### src/rtl/mdu_pkg.sv
// Shared definitions for the multiply/divide unit: FSM states, op encoding, default width.
// Latency: n/a (types and constants only).
// Backpressure: n/a.
package mdu_pkg;

  localparam int MDU_WIDTH = 32;

  // multordivE encoding
  localparam logic OP_MULT = 1'b0;
  localparam logic OP_DIV  = 1'b1;

  typedef enum logic [1:0] {
    IDLE,
    RUN,
    FIX
  } state_t;

endpackage

### src/rtl/mdu_negate.sv
// Conditional two's-complement: dout = neg ? ~din + cin : din.
// Latency: combinational.
// Backpressure: none.
// Holding cin at 1 gives a plain negate. Driving cin with "lower word is zero"
// lets two instances negate a double-width value as a chained pair.
module mdu_negate #(
  parameter int WIDTH = 32
) (
  input  logic             neg,
  input  logic             cin,
  input  logic [WIDTH-1:0] din,
  output logic [WIDTH-1:0] dout
);

  assign dout = (neg ? ~din : din) + {{(WIDTH-1){1'b0}}, neg & cin};

endmodule

### src/rtl/muldiv_unit.sv
// Iterative signed multiply/divide writing architectural HI/LO.
// Latency: WIDTH+1 cycles from the start edge to the HI/LO update (done pulses the cycle after).
// Backpressure: busy/stallMD hold off HI/LO readers and writers; startE while busy is dropped.
module muldiv_unit
  import mdu_pkg::*;
#(
  parameter int WIDTH = MDU_WIDTH
) (
  input  logic             clk,
  input  logic             reset,
  input  logic             startE,
  input  logic             multordivE,
  input  logic [WIDTH-1:0] srcaE,
  input  logic [WIDTH-1:0] srcbE,
  input  logic             hlreadD,
  input  logic             hlwriteD,
  output logic             busy,
  output logic             stallMD,
  output logic             done,
  output logic [WIDTH-1:0] hi,
  output logic [WIDTH-1:0] lo
);

  localparam int            CW   = $clog2(WIDTH) + 1;
  localparam logic [CW-1:0] LAST = CW'(WIDTH - 1);

  state_t           state, state_n;
  logic [CW-1:0]    cnt, cnt_n;
  logic             op, op_n;
  logic             neg_q, neg_q_n;   // quotient / product sign
  logic             neg_r, neg_r_n;   // remainder sign (dividend sign)
  logic             div0, div0_n;
  logic [WIDTH-1:0] opa, opa_n, opb, opb_n;
  logic [WIDTH-1:0] acc_hi, acc_hi_n, acc_lo, acc_lo_n;
  logic [WIDTH-1:0] hi_n, lo_n;
  logic             busy_n, done_n;

  logic [WIDTH-1:0] a_mag, b_mag, hi_src, hi_fix, lo_fix;
  logic [WIDTH:0]   mul_sum, div_shift;
  logic [WIDTH-1:0] div_diff;
  logic             div_ok, is_div0;
  logic             start_while_busy;

  assign stallMD          = busy & (hlreadD | hlwriteD);
  assign start_while_busy = startE & busy;

  // Operand magnitudes; the most-negative value maps to its unsigned magnitude.
  mdu_negate #(.WIDTH(WIDTH)) u_neg_a (
    .neg(srcaE[WIDTH-1]), .cin(1'b1), .din(srcaE), .dout(a_mag)
  );
  mdu_negate #(.WIDTH(WIDTH)) u_neg_b (
    .neg(srcbE[WIDTH-1]), .cin(1'b1), .din(srcbE), .dout(b_mag)
  );

  // Result sign correction. For mult the pair negates the full 2*WIDTH product;
  // for div by zero the dividend magnitude is re-signed to give back srcaE.
  assign is_div0 = (op == OP_DIV) && div0;
  assign hi_src  = is_div0 ? opa : acc_hi;

  mdu_negate #(.WIDTH(WIDTH)) u_fix_hi (
    .neg ((op == OP_DIV) ? neg_r : neg_q),
    .cin ((op == OP_DIV) ? 1'b1 : (acc_lo == '0)),
    .din (hi_src),
    .dout(hi_fix)
  );
  mdu_negate #(.WIDTH(WIDTH)) u_fix_lo (
    .neg(neg_q), .cin(1'b1), .din(acc_lo), .dout(lo_fix)
  );

  // Datapath step terms: shift-add for mult, restoring trial subtract for div.
  // div_diff may drop bit WIDTH because it is only used when the difference fits.
  assign mul_sum   = {1'b0, acc_hi} + (acc_lo[0] ? {1'b0, opa} : '0);
  assign div_shift = {acc_hi, acc_lo[WIDTH-1]};
  assign div_ok    = div_shift >= {1'b0, opb};
  assign div_diff  = div_shift[WIDTH-1:0] - opb;

  // Next-state logic for the FSM, iteration datapath and HI/LO.
  always_comb begin
    state_n  = state;
    cnt_n    = cnt;
    op_n     = op;
    neg_q_n  = neg_q;
    neg_r_n  = neg_r;
    div0_n   = div0;
    opa_n    = opa;
    opb_n    = opb;
    acc_hi_n = acc_hi;
    acc_lo_n = acc_lo;
    hi_n     = hi;
    lo_n     = lo;
    busy_n   = busy;
    done_n   = 1'b0;
    case (state)
      IDLE: begin
        if (startE) begin
          state_n  = RUN;
          busy_n   = 1'b1;
          cnt_n    = '0;
          op_n     = multordivE;
          opa_n    = a_mag;
          opb_n    = b_mag;
          neg_q_n  = srcaE[WIDTH-1] ^ srcbE[WIDTH-1];
          neg_r_n  = srcaE[WIDTH-1];
          div0_n   = (srcbE == '0);
          acc_hi_n = '0;
          acc_lo_n = (multordivE == OP_DIV) ? a_mag : b_mag;
        end
      end
      RUN: begin
        cnt_n = cnt + CW'(1);
        if (op == OP_MULT) begin
          acc_hi_n = mul_sum[WIDTH:1];
          acc_lo_n = {mul_sum[0], acc_lo[WIDTH-1:1]};
        end else begin
          acc_hi_n = div_ok ? div_diff : div_shift[WIDTH-1:0];
          acc_lo_n = {acc_lo[WIDTH-2:0], div_ok};
        end
        if (cnt == LAST) state_n = FIX;
      end
      FIX: begin
        hi_n    = hi_fix;
        lo_n    = is_div0 ? '1 : lo_fix;
        done_n  = 1'b1;
        busy_n  = 1'b0;
        state_n = IDLE;
      end
      default: state_n = IDLE;
    endcase
  end

  // All state; reset abandons any operation without touching HI/LO beyond clearing them.
  always_ff @(posedge clk or negedge reset) begin
    if (!reset) begin
      state  <= IDLE;
      cnt    <= '0;
      op     <= OP_MULT;
      neg_q  <= 1'b0;
      neg_r  <= 1'b0;
      div0   <= 1'b0;
      opa    <= '0;
      opb    <= '0;
      acc_hi <= '0;
      acc_lo <= '0;
      hi     <= '0;
      lo     <= '0;
      busy   <= 1'b0;
      done   <= 1'b0;
    end else begin
      state  <= state_n;
      cnt    <= cnt_n;
      op     <= op_n;
      neg_q  <= neg_q_n;
      neg_r  <= neg_r_n;
      div0   <= div0_n;
      opa    <= opa_n;
      opb    <= opb_n;
      acc_hi <= acc_hi_n;
      acc_lo <= acc_lo_n;
      hi     <= hi_n;
      lo     <= lo_n;
      busy   <= busy_n;
      done   <= done_n;
    end
  end

  // An upstream issue while busy is a hazard-unit bug; the request is dropped.
  assert property (@(posedge clk) disable iff (!reset) !start_while_busy)
    else $warning("muldiv_unit: startE while busy, request dropped");

endmodule

### config.mk
export PLATFORM = asap7
export DESIGN_NAME = muldiv_unit
export DESIGN_NICKNAME = d
export VERILOG_FILES = /design/src/rtl/mdu_pkg.sv /design/src/rtl/mdu_negate.sv /design/src/rtl/muldiv_unit.sv
export SDC_FILE = /design/constraint.sdc
export NUM_CORES = 1
export LEC_CHECK = 0
export BUFFER_PORTS_ARGS = -buffer_cell BUFx3_ASAP7_75t_R
export CORE_MARGIN = 1
export CORE_UTILIZATION = 49
export CORNER = TC
export DETAILED_ROUTE_END_ITERATION = 10
export PLACE_DENSITY_LB_ADDON = 0.12
export SKIP_LAST_GASP = 1
export SLEW_MARGIN = 15
export SYNTH_ARGS = -nofsm -noshare
export SYNTH_HDL_FRONTEND = slang
export SYNTH_SLANG_ARGS = --single-unit
### constraint.sdc
# times in ps, capacitances in fF
create_clock -name clk -period 570 [get_ports clk]
set_input_delay 57 -clock clk [delete_from_list [all_inputs] [get_ports clk]]
set_output_delay 57 -clock clk [all_outputs]
set_load 10 [all_outputs]
==> report_table.html, run 1 <==
<table>
<tr><th>Metric</th><th>Value</th></tr>
<tr><th colspan="2">Clock network</th></tr>
<tr><td>Cell at the root of the clock tree</td><td>BUFx8_ASAP7_75t_R</td></tr>
<tr><td>Clock Pin Slew Worst Setup and Hold Paths</td><td>15 ps</td></tr>
<tr><td>TritonCTS sink count</td><td>206</td></tr>
<tr><td>Number of levels in the clock H-tree</td><td>1</td></tr>
<tr><td>Clock latency of the later-clocked register in the worst-skew pair</td><td>86 ps</td></tr>
<tr><td>Num CTS Buffers</td><td>15</td></tr>
<tr><td>Max Buffers Root-to-Sink</td><td>3</td></tr>
<tr><td>CTS tree</td><td>done</td></tr>
<tr><th colspan="2">Yosys</th></tr>
<tr><td>Warnings, synthesis</td><td>1</td></tr>
<tr><td>Async S/R FF share, synth</td><td>100%</td></tr>
<tr><td>Primary FF master, synth</td><td>DFFASRHQNx1_ASAP7_75t_R</td></tr>
<tr><td>Flip-flop and latch count after synthesis</td><td>206</td></tr>
<tr><td>Cells after Synth</td><td>2324</td></tr>
<tr><td>Synthesized area divided by synthesized cell count</td><td>0.128 um2</td></tr>
<tr><td>Count of unique library cells instantiated by Yosys</td><td>48</td></tr>
<tr><td>Portion of the post-synthesis area used by sequential elements</td><td>26.2%</td></tr>
<tr><td>Post-synthesis instance area</td><td>298 um2</td></tr>
<tr><th colspan="2">GRT</th></tr>
<tr><td>Largest net degree at the start of global routing</td><td>77</td></tr>
<tr><td>Grt ovf</td><td>0</td></tr>
<tr><td>Via count of the first global-routing pass</td><td>19900</td></tr>
<tr><td>Tot GR Track Use</td><td>13.7%</td></tr>
<tr><td>First-pass GRT wire length</td><td>12.1 mm</td></tr>
<tr><th colspan="2">Detailed routing</th></tr>
<tr><td>M4 wire len</td><td>792 um</td></tr>
<tr><td>Number of DRC violations after detailed-routing iteration 0</td><td>605</td></tr>
<tr><td>Number of nets still failing antenna checks after routing</td><td>0</td></tr>
<tr><td>DR pass1 iterations</td><td>4</td></tr>
<tr><td>Total routed wire length on the M2 layer</td><td>3.16 mm</td></tr>
<tr><td>Routed wire length on M3</td><td>4.11 mm</td></tr>
<tr><td>Via count</td><td>23000</td></tr>
<tr><td>Number of DRC violations after detailed routing</td><td>0</td></tr>
<tr><td>Detailed-route wire length</td><td>8.25 mm</td></tr>
<tr><td>Ratio of routed vias to standard cells</td><td>8.24</td></tr>
<tr><td>Average wire per cell in the routed design</td><td>2.95 um</td></tr>
<tr><th colspan="2">Final layout</th></tr>
<tr><td>Most common library cell in the layout ignoring fill and taps</td><td>AO21x1_ASAP7_75t_R</td></tr>
<tr><td>FF/Latch Area</td><td>78.1 um2</td></tr>
<tr><td>Number of nets in the finished design</td><td>2681</td></tr>
<tr><td>Share of final-layout standard cells stronger than drive strength 1</td><td>43.1%</td></tr>
<tr><td>Area overhead of the layout relative to synthesis</td><td>9.57%</td></tr>
<tr><td>Area of the multi-input gates</td><td>200 um2</td></tr>
<tr><td>Most used cells in the layout excluding fill and tap cells</td><td>257 x AO21x1_ASAP7_75t_R, 245 x XNOR2x2_ASAP7_75t_R, 224 x AND2x2_ASAP7_75t_R</td></tr>
<tr><td>Ant diodes</td><td>0</td></tr>
<tr><td>Filler Cell Count</td><td>3287</td></tr>
<tr><th colspan="2">Status</th></tr>
<tr><td>Run status</td><td>finished, final reports clean</td></tr>
<tr><th colspan="2">STA</th></tr>
<tr><td>Fin crit period</td><td>563 ps</td></tr>
<tr><td>Timing-limited maximum frequency</td><td>1780 MHz</td></tr>
<tr><td>Final count of hold timing violations</td><td>0</td></tr>
<tr><td>Setup violation total in the final timing report</td><td>0</td></tr>
<tr><td>Worst-case headroom to the max-slew limit</td><td>21.4%</td></tr>
<tr><td>Final critical-path share of the clock period</td><td>98.7%</td></tr>
<tr><td>Unrepaired setup endpoints after global routing</td><td>no</td></tr>
<tr><td>Final count of pins violating max slew</td><td>0</td></tr>
<tr><td>Sum of negative setup slack</td><td>0 ps</td></tr>
<tr><td>Transition time of the tightest slew-check pin</td><td>252 ps</td></tr>
<tr><td>Final worst clock skew</td><td>8.00 ps</td></tr>
<tr><th colspan="2">Setup path</th></tr>
<tr><td>Worst setup endpoint</td><td>acc_hi[26]$_DFFE_PN0P_</td></tr>
<tr><td>R2r startpoint</td><td>acc_lo[0]$_DFFE_PN0P_</td></tr>
<tr><td>Setup slack, reg-to-reg</td><td>7 ps</td></tr>
<tr><td>Worst reg2reg path endpoint</td><td>acc_hi[26]$_DFFE_PN0P_</td></tr>
<tr><td>Worst Path Arrival</td><td>626 ps</td></tr>
<tr><td>Maximum net fanout on the critical path</td><td>68</td></tr>
<tr><td>Number of cells traversed by the worst register-to-register path</td><td>12</td></tr>
<tr><td>Endpoint kind of the worst setup timing path</td><td>register</td></tr>
<tr><td>Type of element launching the critical path</td><td>register</td></tr>
<tr><td>Endpoint required time on the critical path</td><td>633 ps</td></tr>
<tr><td>Start point of the critical path</td><td>acc_lo[0]$_DFFE_PN0P_</td></tr>
<tr><td>Path type of the worst setup path</td><td>reg -&gt; reg</td></tr>
<tr><th colspan="2">Run</th></tr>
<tr><td>Number of violations of the max-capacitance limit</td><td>0</td></tr>
<tr><th colspan="2">Power</th></tr>
<tr><td>Switching power</td><td>2.55 mW</td></tr>
<tr><td>IR drop worst, VDD</td><td>5170 uV</td></tr>
<tr><td>Total chip power</td><td>5.83 mW</td></tr>
<tr><td>Proportion of power drawn by combinational gates</td><td>75.7%</td></tr>
<tr><td>Cell-internal power</td><td>3.28 mW</td></tr>
<tr><td>Leakage power figure</td><td>252 nW</td></tr>
<tr><td>Power Dens Cells</td><td>17800 nW/um2</td></tr>
<tr><td>Share of power burned in registers</td><td>18.0%</td></tr>
<tr><td>Switching share of power</td><td>43.7%</td></tr>
<tr><td>Clk network pwr share</td><td>6.3%</td></tr>
<tr><th colspan="2">Floorplanning</th></tr>
<tr><td>Area of the core region</td><td>605 um2</td></tr>
<tr><td>Die Span Y</td><td>26.7 um</td></tr>
<tr><td>Floorplan row count</td><td>91</td></tr>
<tr><td>DIE AREA</td><td>711 um2</td></tr>
<tr><td>Initial standard-cell utilization of the core</td><td>49.3%</td></tr>
<tr><td>Chip width</td><td>26.7 um</td></tr>
<tr><td>Top-Level Pins</td><td>137</td></tr>
<tr><th colspan="2">Placement</th></tr>
<tr><td>I/O Buffers</td><td>136</td></tr>
<tr><td>Final weighted congestion of routability-driven global placement</td><td>0.630</td></tr>
<tr><td>Dpl hpwl</td><td>6.53 mm</td></tr>
<tr><th colspan="2">Worst hold path</th></tr>
<tr><td>Path class of the lowest-slack min-delay path</td><td>in -&gt; async</td></tr>
</table>
## metal layers
metal	global-route usage [%]	part of all wire, %	up-vias
M7	0	0	-
M6	0	0	0
M5	2.01	2.2	0
M4	2.54	9.6	143
M3	28.3	50	1524
M2	33.7	38	13100
M1	-	-	8254
## what timing repair did
item,in CTS,in global routing
gates resized for setup,0,0
endpoints found under the hold margin,11,14
hold buffers,3,1
setup buffers,0,2
endpoints found under the setup margin,0,1
## cell usage after synthesis, types with 58 or more instances
master / n / area [um2]
AND2x2_ASAP7_75t_R: 224 / 19.6
AND3x1_ASAP7_75t_R: 63 / 5.51
AO21x1_ASAP7_75t_R: 257 / 22.5
AOI21x1_ASAP7_75t_R: 58 / 6.77
BUFx2_ASAP7_75t_R: 155 / 11.3
DFFASRHQNx1_ASAP7_75t_R: 206 / 78.1
INVx1_ASAP7_75t_R: 183 / 8.00
NAND2x1_ASAP7_75t_R: 124 / 10.8
NOR2x1_ASAP7_75t_R: 106 / 9.27
OA21x2_ASAP7_75t_R: 124 / 12.7
XNOR2x2_ASAP7_75t_R: 245 / 39.3
XOR2x2_ASAP7_75t_R: 103 / 16.5
## worst max-delay path: stages, from the launching register on
cell and delay [ps]:
DFFASRHQNx1_ASAP7_75t_R 78, BUFx10_ASAP7_75t_R 44, NOR2x1_ASAP7_75t_R 32, XNOR2x2_ASAP7_75t_R 48
AO32x1_ASAP7_75t_R 39, AO21x1_ASAP7_75t_R 25, AND2x2_ASAP7_75t_R 20, AO221x1_ASAP7_75t_R 28
OR3x1_ASAP7_75t_R 38, AO221x1_ASAP7_75t_R 44, XOR2x2_ASAP7_75t_R 39, AO32x1_ASAP7_75t_R 24
AO21x1_ASAP7_75t_R 17
## power by group through the flow
stage	registers [mW]	logic, mW	clock network [mW]
finish	1.05	4.42	0.367
global route	1.06	4.56	0.382
CTS	1.05	4.38	0.368
detailed placement	1.05	4.37	0
global placement	1.05	4.35	0
floorplan	0.905	3.93	0
## logic make-up after synthesis
logic type / after synthesis / share of synthesized area, %
AO/OA/AOI/OAI: 676 / 24.9
XOR/XNOR: 350 / 18.8
adder cells (fa/ha/maj): 39 / 1.76
buffers and inverters: 349 / 6.88
flip-flops: 206 / 26.2
other: 1 / 0.0147
AND/OR/NAND/NOR: 703 / 21.5
## stage by stage
stage	instance area (um2)	hold slack [ps]	setup slack [ps]	utilization [%]	instances
after floorplan	308	35.8	3.59	-	2529
after global placement	320	56.6	45.1	52.9	2767
after detailed placement	320	57.1	42.0	52.9	2767
after CTS	326	7.19	38.9	53.9	2793
after global routing	327	6.22	15.7	54.0	2797
final	327	6.55	7.30	54.0	2797
## how the worst min path moves through the flow
| stage | depth (start not counted) | slack (ps) | endpoint | from |
|---|---|---|---|---|
| after floorplan | 0 | 36 | acc_hi[0]$_DFFE_PN0P_ | reset |
| after global placement | 1 | 57 | lo[10]$_DFFE_PN0P_ | lo[10]$_DFFE_PN0P_ |
| after detailed placement | 1 | 57 | lo[11]$_DFFE_PN0P_ | lo[11]$_DFFE_PN0P_ |
| after CTS | 2 | 7 | hi[18]$_DFFE_PN0P_ | reset |
| after global routing | 3 | 6 | hi[18]$_DFFE_PN0P_ | reset |
| final | 3 | 7 | acc_hi[26]$_DFFE_PN0P_ | reset |
## flip-flops by register name, indices dropped and copies added, names as in the netlist
register / flops
acc_hi: 32
acc_lo: 32
hi: 32
lo: 32
opa: 32
opb: 32
cnt: 6
state: 2
busy: 1
div0: 1
done: 1
neg_q: 1
neg_r: 1
op: 1
## layout make-up
cell class | instances | share of cell area (%)
Clock buffer | 21 | 1.66
Inverter | 184 | 2.47
Timing Repair Buffer | 228 | 6.38
Tie cell | 206 | 2.76
Tap cell | 182 | 1.62
Multi-Input combinational cell | 1768 | 61.1
Sequential cell | 206 | 23.9
Clock inverter | 2 | 0.129
Power figures use the tool's default switching activity.
==> run 2: changes to the inputs <==
--- a/config.mk
+++ b/config.mk
@@ -5,10 +5,12 @@
 export SDC_FILE = /design/constraint.sdc
 export NUM_CORES = 1
 export LEC_CHECK = 0
+export ABC_AREA = 1
 export BUFFER_PORTS_ARGS = -buffer_cell BUFx3_ASAP7_75t_R
 export CORE_MARGIN = 1
-export CORE_UTILIZATION = 49
+export CORE_UTILIZATION = 38
 export CORNER = TC
+export CTS_CLUSTER_DIAMETER = 8
 export DETAILED_ROUTE_END_ITERATION = 10
 export PLACE_DENSITY_LB_ADDON = 0.12
 export SKIP_LAST_GASP = 1
==> run 2 against run 1 <==
Against the previous run:
- clock-buffer cell count grew 6
- combinational power shrank 9.0%
- highest routed layer unchanged
- via count grew 7.0%
- cell count grew 19%
==> report_table.html, run 2 <==
<table>
<tr><th>Metric</th><th>Value</th></tr>
<tr><th colspan="2">Status</th></tr>
<tr><td>Run status</td><td>finished, final reports clean</td></tr>
<tr><th colspan="2">STA</th></tr>
<tr><td>Fin crit period</td><td>496 ps</td></tr>
<tr><td>Transition time of the tightest slew-check pin</td><td>265 ps</td></tr>
<tr><td>Unrepaired setup endpoints after global routing</td><td>no</td></tr>
<tr><td>Smallest hold slack</td><td>7.53 ps</td></tr>
<tr><td>Final count of pins violating max slew</td><td>0</td></tr>
<tr><td>Final worst clock skew</td><td>10.4 ps</td></tr>
<tr><td>Setup violation total in the final timing report</td><td>0</td></tr>
<tr><td>Sum of negative setup slack</td><td>0 ps</td></tr>
<tr><td>Final count of hold timing violations</td><td>0</td></tr>
<tr><td>Final critical-path share of the clock period</td><td>87.0%</td></tr>
<tr><td>Worst-case headroom to the max-slew limit</td><td>17.2%</td></tr>
<tr><td>Timing-limited maximum frequency</td><td>2020 MHz</td></tr>
<tr><th colspan="2">Clock network</th></tr>
<tr><td>Cell at the root of the clock tree</td><td>BUFx8_ASAP7_75t_R</td></tr>
<tr><td>Count of hold buffers inserted by post-cts repair</td><td>5</td></tr>
<tr><td>Max Buffers Root-to-Sink</td><td>3</td></tr>
<tr><td>Post-CTS resize count</td><td>0</td></tr>
<tr><td>CTS tree</td><td>done</td></tr>
<tr><td>Clock Pin Slew Worst Setup and Hold Paths</td><td>14 ps</td></tr>
<tr><td>Num CTS Buffers</td><td>23</td></tr>
<tr><td>TritonCTS sink count</td><td>206</td></tr>
<tr><td>Number of setup buffers added after CTS</td><td>0</td></tr>
<tr><td>Number of levels in the clock H-tree</td><td>1</td></tr>
<tr><td>Clock latency of the later-clocked register in the worst-skew pair</td><td>96 ps</td></tr>
<tr><th colspan="2">Final layout</th></tr>
<tr><td>Filler Cell Count</td><td>4542</td></tr>
<tr><td>FF/Latch Area</td><td>78.1 um2</td></tr>
<tr><td>Most common library cell in the layout ignoring fill and taps</td><td>INVx1_ASAP7_75t_R</td></tr>
<tr><td>Ant diodes</td><td>0</td></tr>
<tr><td>Area overhead of the layout relative to synthesis</td><td>10.6%</td></tr>
<tr><td>Number of nets in the finished design</td><td>3126</td></tr>
<tr><td>Most used cells in the layout excluding fill and tap cells</td><td>342 x INVx1_ASAP7_75t_R, 321 x NOR2x1_ASAP7_75t_R, 307 x NAND2x1_ASAP7_75t_R</td></tr>
<tr><td>Area of the multi-input gates</td><td>223 um2</td></tr>
<tr><td>Share of final-layout standard cells stronger than drive strength 1</td><td>24.8%</td></tr>
<tr><td>Non-filler cells in the finished layout</td><td>3341</td></tr>
<tr><th colspan="2">Setup path</th></tr>
<tr><td>Endpoint required time on the critical path</td><td>639 ps</td></tr>
<tr><td>Cell seen most often among critical-path stages</td><td>OAI21x1_ASAP7_75t_R</td></tr>
<tr><td>Maximum net fanout on the critical path</td><td>32</td></tr>
<tr><td>Worst Path Arrival</td><td>565 ps</td></tr>
<tr><td>Stage delay of the slowest cell on the critical path</td><td>81 ps</td></tr>
<tr><td>Cell chain of the critical path</td><td>INVx1, NAND2x1, NAND2x1, AOI21x1, OAI21x1, AOI21x1, OAI21x1, NAND2x2, NAND2x2, BUFx6f, OAI21x1, NOR2x1, NOR2x1, OAI21x1</td></tr>
<tr><td>Type of element launching the critical path</td><td>register</td></tr>
<tr><td>Setup slack, reg-to-reg</td><td>74 ps</td></tr>
<tr><td>Cell with the biggest individual delay on the critical path</td><td>DFFASRHQNx1_ASAP7_75t_R</td></tr>
<tr><td>Path type of the worst setup path</td><td>reg -&gt; reg</td></tr>
<tr><td>Endpoint kind of the worst setup timing path</td><td>register</td></tr>
<tr><th colspan="2">Yosys</th></tr>
<tr><td>Count of unique library cells instantiated by Yosys</td><td>46</td></tr>
<tr><td>Most repeated cell in the gate-level netlist after synthesis</td><td>INVx1_ASAP7_75t_R</td></tr>
<tr><td>Async S/R FF share, synth</td><td>100%</td></tr>
<tr><td>Primary FF master, synth</td><td>DFFASRHQNx1_ASAP7_75t_R</td></tr>
<tr><td>Area share of the largest cell type after synthesis</td><td>23.9%</td></tr>
<tr><td>Share of the synthesized area in compound gates (AO/OA/AOI/OAI)</td><td>25.5%</td></tr>
<tr><td>Cell types with the highest counts after synthesis</td><td>345 x INVx1_ASAP7_75t_R, 321 x NOR2x1_ASAP7_75t_R, 307 x NAND2x1_ASAP7_75t_R</td></tr>
<tr><td>Post-synthesis instance area</td><td>326 um2</td></tr>
<tr><td>Area fraction in and, or, nand and nor cells after synthesis</td><td>30.0%</td></tr>
<tr><td>Adder-cell area share of the yosys netlist</td><td>0.165%</td></tr>
<tr><td>Flip-flop and latch count after synthesis</td><td>206</td></tr>
<tr><td>Warnings, synthesis</td><td>1</td></tr>
<tr><td>Cells after Synth</td><td>2742</td></tr>
<tr><td>Synthesized area divided by synthesized cell count</td><td>0.119 um2</td></tr>
<tr><td>Cell type with the largest total area after synthesis</td><td>DFFASRHQNx1_ASAP7_75t_R</td></tr>
<tr><td>Portion of the post-synthesis area used by sequential elements</td><td>23.9%</td></tr>
<tr><td>Main combinational cell family by area after synthesis</td><td>simple AND/OR/NAND/NOR gates</td></tr>
<tr><td>XOR/XNOR share of the synthesized area</td><td>12.7%</td></tr>
<tr><td>Largest cells by area after synthesis</td><td>DFFASRHQNx1_ASAP7_75t_R 24%, NOR2x1_ASAP7_75t_R 8.6%, NAND2x1_ASAP7_75t_R 8.2%</td></tr>
<tr><th colspan="2">Power</th></tr>
<tr><td>Clk network pwr share</td><td>9.5%</td></tr>
<tr><td>Power Dens Cells</td><td>14900 nW/um2</td></tr>
<tr><td>Switching power</td><td>2.78 mW</td></tr>
<tr><td>Leakage power figure</td><td>268 nW</td></tr>
<tr><td>IR drop worst, VDD</td><td>4610 uV</td></tr>
<tr><td>Share of power burned in registers</td><td>15.6%</td></tr>
<tr><td>Cell-internal power</td><td>2.59 mW</td></tr>
<tr><td>Proportion of power drawn by combinational gates</td><td>74.9%</td></tr>
<tr><td>Switching share of power</td><td>51.8%</td></tr>
<tr><th colspan="2">Floorplanning</th></tr>
<tr><td>Area of the core region</td><td>853 um2</td></tr>
<tr><td>Top-Level Pins</td><td>137</td></tr>
<tr><td>Die Span Y</td><td>31.3 um</td></tr>
<tr><td>Floorplan row count</td><td>108</td></tr>
<tr><td>Initial standard-cell utilization of the core</td><td>38.2%</td></tr>
<tr><td>Chip width</td><td>31.3 um</td></tr>
<tr><td>DIE AREA</td><td>980 um2</td></tr>
<tr><th colspan="2">Detailed routing</th></tr>
<tr><td>Average wire per cell in the routed design</td><td>2.71 um</td></tr>
<tr><td>Number of nets still failing antenna checks after routing</td><td>0</td></tr>
<tr><td>Number of DRC violations after detailed-routing iteration 0</td><td>419</td></tr>
<tr><td>Via count</td><td>24700</td></tr>
<tr><td>Ratio of routed vias to standard cells</td><td>7.38</td></tr>
<tr><td>Number of DRC violations after detailed routing</td><td>0</td></tr>
<tr><td>DR pass1 iterations</td><td>6</td></tr>
<tr><td>Detailed-route wire length</td><td>9.06 mm</td></tr>
<tr><th colspan="2">Placement</th></tr>
<tr><td>I/O Buffers</td><td>136</td></tr>
<tr><td>Number of placed instances, taps included</td><td>3294</td></tr>
<tr><td>Dpl hpwl</td><td>7.48 mm</td></tr>
<tr><td>Final weighted congestion of routability-driven global placement</td><td>0.593</td></tr>
<tr><th colspan="2">Worst hold path</th></tr>
<tr><td>Path class of the lowest-slack min-delay path</td><td>in -&gt; async</td></tr>
<tr><th colspan="2">GRT</th></tr>
<tr><td>Grt ovf</td><td>0</td></tr>
<tr><td>Largest net degree at the start of global routing</td><td>79</td></tr>
<tr><td>Via count of the first global-routing pass</td><td>22200</td></tr>
<tr><td>Tot GR Track Use</td><td>11.0%</td></tr>
<tr><td>First-pass GRT wire length</td><td>13.3 mm</td></tr>
<tr><th colspan="2">Run</th></tr>
<tr><td>Number of violations of the max-capacitance limit</td><td>0</td></tr>
</table>
==> run 2: cell count changes after synthesis, sizes merged, moves of 45 or more <==
cell,previous run,this run
NOR2,106,329
AND2,224,174
OR2,50,5
BUF,165,108
INV,184,354
OA211,57,1
OA21,124,62
XOR2,104,166
AO21,258,305
AOI21,58,158
XNOR2,246,91
OAI21,39,218
NAND2,124,317
==> run 2: worst max-delay path, delay by kind of cell (launching register included) <==
| kind | cells | cell delay [ps] |
|---|---|---|
| buffers and inverters | 2 | 92 |
| AO/OA/AOI/OAI | 6 | 136 |
| flip-flops | 1 | 81 |
| AND/OR/NAND/NOR | 6 | 141 |
==> run 2: cell type report <==
type / instances / area share (%)
clock buffer: 27 / 2.06
sequential: 206 / 21.6
tap: 271 / 2.19
clock inverter: 14 / 0.553
tie: 206 / 2.50
multi-input combinational: 2073 / 61.8
timing repair buffer: 190 / 4.87
inverter: 354 / 4.37
==> run 2: stage by stage <==
step | area [um2] | util (%) | total power [mW] | worst slack, ps
2_1_floorplan | 335 | - | 4.32 | 151
3_3_place_gp | 351 | 41.1 | 4.82 | 77.5
3_5_place_dp | 351 | 41.1 | 4.84 | 75.6
4_1_cts | 360 | 42.2 | 5.35 | 76.2
5_1_grt | 361 | 42.3 | 5.57 | 49.0
6_report | 361 | 42.3 | 5.37 | 74.0
==> run 2: worst paths after layout <==
path | end | startpoint | depth (start not counted)
worst max-delay path | acc_hi[25]$_DFFE_PN0P_ | acc_hi[0]$_DFFE_PN0P_ | 14
worst min-delay path | cnt[0]$_DFFE_PN0P_ | reset | 3
worst max register to register | acc_hi[25]$_DFFE_PN0P_ | acc_hi[0]$_DFFE_PN0P_ | 14
worst min register to register | hi[8]$_DFFE_PN0P_ | hi[8]$_DFFE_PN0P_ | 1
max in group asynchronous | opb[15]$_DFFE_PN0P_ | reset | 4
min in group clk | opa[0]$_DFFE_PN0P_ | srcaE[0] | 3
==> run 2: kinds of logic after synthesis <==
| family | after synthesis |
|---|---|
| simple gates | 1027 |
| compound gates | 786 |
| buf+inv | 462 |
| xor+xnor | 257 |
| flops | 206 |
| fa+ha+maj | 3 |
| other cells | 1 |
==> run 2: per-layer routing <==
layer  global-route usage, %  vias to the layer above  share of wire [%]  routed length [um]
M6                         0                        0                  0                   0
M3                      22.9                     1252                 50                4490
M2                      27.3                    14000                 42                3790
M5                      1.21                        0                1.6                 144
M1                         -                     9242                  -                   -
M4                      1.82                      124                7.1                 643
M7                         0                        -                  0                   0
==> run 2: power by group through the flow <==
stage | clock, mW | sequential, mW | combinational [mW]
after floorplan | 0 | 0.786 | 3.53
after global placement | 0 | 0.841 | 3.98
after detailed placement | 0 | 0.842 | 4.00
after CTS | 0.514 | 0.834 | 4.01
after global routing | 0.530 | 0.847 | 4.19
final | 0.510 | 0.837 | 4.02
==> run 3: changes to the inputs <==
--- a/config.mk
+++ b/config.mk
@@ -17,4 +17,6 @@
 export SLEW_MARGIN = 15
 export SYNTH_ARGS = -nofsm -noshare
 export SYNTH_HDL_FRONTEND = slang
+export SYNTH_HIERARCHICAL = 1
+export SYNTH_MINIMUM_KEEP_SIZE = 0
 export SYNTH_SLANG_ARGS = --single-unit
==> run 3 against run 2 <==
Against the previous run:
- area after synthesis rose by 25%
- total power rose by 8.3%
- register-to-register slack got worse by 13 ps
- combinational power rose by 10%
- clock skew rose by 3.8 ps
- maximum frequency fell by 2.6%
==> report_table.html, run 3 <==
<table>
<tr><th>Metric</th><th>Value</th></tr>
<tr><th colspan="2">Status</th></tr>
<tr><td>Run status</td><td>finished, final reports clean</td></tr>
<tr><th colspan="2">Clock network</th></tr>
<tr><td>Clock Pin Slew Worst Setup and Hold Paths</td><td>15 ps</td></tr>
<tr><td>Cell at the root of the clock tree</td><td>BUFx8_ASAP7_75t_R</td></tr>
<tr><td>Number of levels in the clock H-tree</td><td>1</td></tr>
<tr><td>CTS tree</td><td>done</td></tr>
<tr><td>TritonCTS sink count</td><td>206</td></tr>
<tr><td>Num CTS Buffers</td><td>24</td></tr>
<tr><td>Clock latency of the later-clocked register in the worst-skew pair</td><td>102 ps</td></tr>
<tr><td>Max Buffers Root-to-Sink</td><td>3</td></tr>
<tr><td>Number of setup buffers added after CTS</td><td>0</td></tr>
<tr><td>Post-CTS resize count</td><td>0</td></tr>
<tr><th colspan="2">Final layout</th></tr>
<tr><td>FF/Latch Area</td><td>78.1 um2</td></tr>
<tr><td>Area overhead of the layout relative to synthesis</td><td>7.98%</td></tr>
<tr><td>Most common library cell in the layout ignoring fill and taps</td><td>NOR2x1_ASAP7_75t_R</td></tr>
<tr><td>Final design area excluding fillers</td><td>441 um2</td></tr>
<tr><td>Area of the multi-input gates</td><td>299 um2</td></tr>
<tr><td>Most used cells in the layout excluding fill and tap cells</td><td>609 x NOR2x1_ASAP7_75t_R, 544 x NAND2x1_ASAP7_75t_R, 378 x INVx1_ASAP7_75t_R</td></tr>
<tr><td>Post-Route Utilization</td><td>41.2%</td></tr>
<tr><td>Ant diodes</td><td>0</td></tr>
<tr><td>Number of nets in the finished design</td><td>3839</td></tr>
<tr><td>Share of final-layout standard cells stronger than drive strength 1</td><td>25.2%</td></tr>
<tr><td>Filler Cell Count</td><td>5741</td></tr>
<tr><th colspan="2">STA</th></tr>
<tr><td>Transition time of the tightest slew-check pin</td><td>263 ps</td></tr>
<tr><td>Setup violation total in the final timing report</td><td>0</td></tr>
<tr><td>Sum of negative setup slack</td><td>0 ps</td></tr>
<tr><td>Fin crit period</td><td>509 ps</td></tr>
<tr><td>Final count of hold timing violations</td><td>0</td></tr>
<tr><td>Final critical-path share of the clock period</td><td>89.4%</td></tr>
<tr><td>Final worst clock skew</td><td>14.3 ps</td></tr>
<tr><td>Timing-limited maximum frequency</td><td>1960 MHz</td></tr>
<tr><td>Worst-case headroom to the max-slew limit</td><td>18.0%</td></tr>
<tr><td>Unrepaired setup endpoints after global routing</td><td>no</td></tr>
<tr><td>Final count of pins violating max slew</td><td>0</td></tr>
<tr><th colspan="2">Power</th></tr>
<tr><td>Power Dens Cells</td><td>13200 nW/um2</td></tr>
<tr><td>Proportion of power drawn by combinational gates</td><td>76.1%</td></tr>
<tr><td>Share of power burned in registers</td><td>14.0%</td></tr>
<tr><td>Total chip power</td><td>5.81 mW</td></tr>
<tr><td>Clk network pwr share</td><td>9.9%</td></tr>
<tr><td>Cell-internal power</td><td>2.68 mW</td></tr>
<tr><td>Switching share of power</td><td>53.9%</td></tr>
<tr><td>Switching power</td><td>3.13 mW</td></tr>
<tr><td>IR drop worst, VDD</td><td>4170 uV</td></tr>
<tr><td>Leakage power figure</td><td>314 nW</td></tr>
<tr><th colspan="2">Detailed routing</th></tr>
<tr><td>Routed wire length on M3</td><td>5.44 mm</td></tr>
<tr><td>Total routed wire length on the M2 layer</td><td>4.88 mm</td></tr>
<tr><td>Average wire per cell in the routed design</td><td>2.72 um</td></tr>
<tr><td>Via count</td><td>29000</td></tr>
<tr><td>Detailed-route wire length</td><td>11.1 mm</td></tr>
<tr><td>Number of DRC violations after detailed-routing iteration 0</td><td>523</td></tr>
<tr><td>M4 wire len</td><td>622 um</td></tr>
<tr><td>DR pass1 iterations</td><td>4</td></tr>
<tr><td>Number of nets still failing antenna checks after routing</td><td>0</td></tr>
<tr><td>Number of DRC violations after detailed routing</td><td>0</td></tr>
<tr><td>Ratio of routed vias to standard cells</td><td>7.08</td></tr>
<tr><th colspan="2">Yosys</th></tr>
<tr><td>Most repeated cell in the gate-level netlist after synthesis</td><td>NOR2x1_ASAP7_75t_R</td></tr>
<tr><td>Largest cells by area after synthesis</td><td>DFFASRHQNx1_ASAP7_75t_R 19%, NOR2x1_ASAP7_75t_R 13%, NAND2x1_ASAP7_75t_R 12%</td></tr>
<tr><td>Synthesized area divided by synthesized cell count</td><td>0.117 um2</td></tr>
<tr><td>Primary FF master, synth</td><td>DFFASRHQNx1_ASAP7_75t_R</td></tr>
<tr><td>Async S/R FF share, synth</td><td>100%</td></tr>
<tr><td>Cells after Synth</td><td>3486</td></tr>
<tr><td>Portion of the post-synthesis area used by sequential elements</td><td>19.1%</td></tr>
<tr><td>Area share of the largest cell type after synthesis</td><td>19.1%</td></tr>
<tr><td>Warnings, synthesis</td><td>36</td></tr>
<tr><td>Cell type with the largest total area after synthesis</td><td>DFFASRHQNx1_ASAP7_75t_R</td></tr>
<tr><td>Count of unique library cells instantiated by Yosys</td><td>43</td></tr>
<tr><td>Post-synthesis instance area</td><td>408 um2</td></tr>
<tr><td>Cell types with the highest counts after synthesis</td><td>609 x NOR2x1_ASAP7_75t_R, 544 x NAND2x1_ASAP7_75t_R, 381 x INVx1_ASAP7_75t_R</td></tr>
<tr><td>Flip-flop and latch count after synthesis</td><td>206</td></tr>
<tr><th colspan="2">Setup path</th></tr>
<tr><td>Maximum net fanout on the critical path</td><td>42</td></tr>
<tr><td>Cell chain of the critical path</td><td>BUFx6f, NOR2x2, XOR2x2, INVx1, NAND2x1, NOR2x1, NAND2x1, OR2x2, NOR2x1, NOR2x1, NAND2x1, AOI21x1, AOI21x1, OAI21x1</td></tr>
<tr><td>Endpoint required time on the critical path</td><td>638 ps</td></tr>
<tr><td>Path type of the worst setup path</td><td>reg -&gt; reg</td></tr>
<tr><td>Stage delay of the slowest cell on the critical path</td><td>86 ps</td></tr>
<tr><td>Type of element launching the critical path</td><td>register</td></tr>
<tr><td>Endpoint kind of the worst setup timing path</td><td>register</td></tr>
<tr><td>Worst Path Arrival</td><td>578 ps</td></tr>
<tr><td>Start point of the critical path</td><td>acc_lo[0]$_DFFE_PN0P_</td></tr>
<tr><td>Cell with the biggest individual delay on the critical path</td><td>DFFASRHQNx1_ASAP7_75t_R</td></tr>
<tr><td>R2r startpoint</td><td>acc_lo[0]$_DFFE_PN0P_</td></tr>
<tr><th colspan="2">GRT</th></tr>
<tr><td>Via count of the first global-routing pass</td><td>25700</td></tr>
<tr><td>Grt ovf</td><td>0</td></tr>
<tr><td>Largest net degree at the start of global routing</td><td>109</td></tr>
<tr><td>Tot GR Track Use</td><td>10.8%</td></tr>
<tr><td>First-pass GRT wire length</td><td>16.1 mm</td></tr>
<tr><th colspan="2">Placement</th></tr>
<tr><td>Dpl hpwl</td><td>9.47 mm</td></tr>
<tr><td>I/O Buffers</td><td>136</td></tr>
<tr><td>Cell area after placement</td><td>428 um2</td></tr>
<tr><td>Final weighted congestion of routability-driven global placement</td><td>0.612</td></tr>
<tr><th colspan="2">Floorplanning</th></tr>
<tr><td>Chip width</td><td>34.8 um</td></tr>
<tr><td>DIE AREA</td><td>1210 um2</td></tr>
<tr><td>Die Span Y</td><td>34.8 um</td></tr>
<tr><td>Initial standard-cell utilization of the core</td><td>38.2%</td></tr>
<tr><td>Floorplan row count</td><td>121</td></tr>
<tr><td>Top-Level Pins</td><td>137</td></tr>
<tr><td>Area of the core region</td><td>1070 um2</td></tr>
<tr><th colspan="2">Worst hold path</th></tr>
<tr><td>Path class of the lowest-slack min-delay path</td><td>in -&gt; async</td></tr>
<tr><th colspan="2">Run</th></tr>
<tr><td>Number of violations of the max-capacitance limit</td><td>0</td></tr>
</table>
[run 3: cell count changes in the layout (fill, tap and decap cells not counted), moves of 33 or more]
cell	change
AND2x2_ASAP7_75t_R	-62
AOI22x1_ASAP7_75t_R	-33
INVx1_ASAP7_75t_R	+36
NAND2x1_ASAP7_75t_R	+237
NAND2x2_ASAP7_75t_R	+46
NAND3x1_ASAP7_75t_R	+45
NOR2x1_ASAP7_75t_R	+288
NOR2x2_ASAP7_75t_R	+45
OA21x2_ASAP7_75t_R	+60
XOR2x2_ASAP7_75t_R	+88
[run 3: critical path, delay by kind of cell, from the launching register on]
kind                      cells  cell delay [ps]
and+or+nand+nor               8              180
DFF                           1               86
buffers and inverters         2               70
xor gates and xnor gates      1               50
AOI/OAI and AO/OA             3               49
[run 3: layout make-up]
type | count | area share, %
clock buffer | 25 | 1.66
clock inverter | 19 | 1.05
multi-input combinational | 2758 | 67.8
inverter | 390 | 3.92
timing repair buffer | 172 | 3.68
sequential | 206 | 17.7
tie | 215 | 2.13
tap | 303 | 2.00
[run 3: cells by family (layout without fill, tap and decap cells)]
kind of cell	Yosys count	in the layout	share of synthesized area (%)
AND/OR/NAND/NOR	1546	1546	37.0
AO/OA/AOI/OAI	828	828	21.1
buffers and inverters	521	606	7.63
XOR/XNOR	379	379	15.0
flip-flops	206	206	19.1
adder cells (fa/ha/maj)	5	5	0.196
other	1	215	0.0107
[run 3: power groups by stage]
stage | registers (mW) | clock network [mW] | logic, mW
2_1_floorplan | 0.726 | 0 | 4.01
3_3_place_gp | 0.816 | 0 | 4.42
3_5_place_dp | 0.816 | 0 | 4.42
4_1_cts | 0.807 | 0.581 | 4.42
5_1_grt | 0.823 | 0.598 | 4.63
6_report | 0.811 | 0.577 | 4.42
[run 3: timing repair]
| item | 4_1_cts | 5_1_grt |
|---|---|---|
| setup endpoints to repair | 0 | 0 |
| hold endpoints to repair | 94 | 0 |
| hold buffers | 7 | 0 |
[run 3: worst paths after layout]
check / end / slack, ps / depth (start not counted)
worst max-delay path: acc_hi[24]$_DFFE_PN0P_ / 61 / 14
worst min-delay path: lo[21]$_DFFE_PN0P_ / 2 / 3
worst max register to register: acc_hi[24]$_DFFE_PN0P_ / 61 / 14
worst min register to register: div0$_DFFE_PN0P_ / 61 / 1
max in group asynchronous: acc_hi[22]$_DFFE_PN0P_ / 408 / 4
min in group clk: div0$_DFFE_PN0P_ / 6 / 4
[run 3: per-stage QoR]
stage               hold slack [ps]  std cells  setup WS [ps]
global route                   1.99       4088           47.0
floorplan                      35.8       3700            122
finish                         2.07       4088           60.6
detailed placement             62.6       4036           98.7
CTS                           0.317       4087           94.9
global placement               62.1       4036           97.8
[run 3: per-layer routing]
layer | track usage (%) | vias to the layer above | part of all wire, %
M1 | - | 11300 | -
M2 | 27.3 | 16500 | 44
M3 | 22.0 | 1088 | 49
M4 | 1.57 | 98 | 5.6
M5 | 1.36 | 3 | 1.6
M6 | 0 | 3 | 0
M7 | 0.0364 | - | 0.036
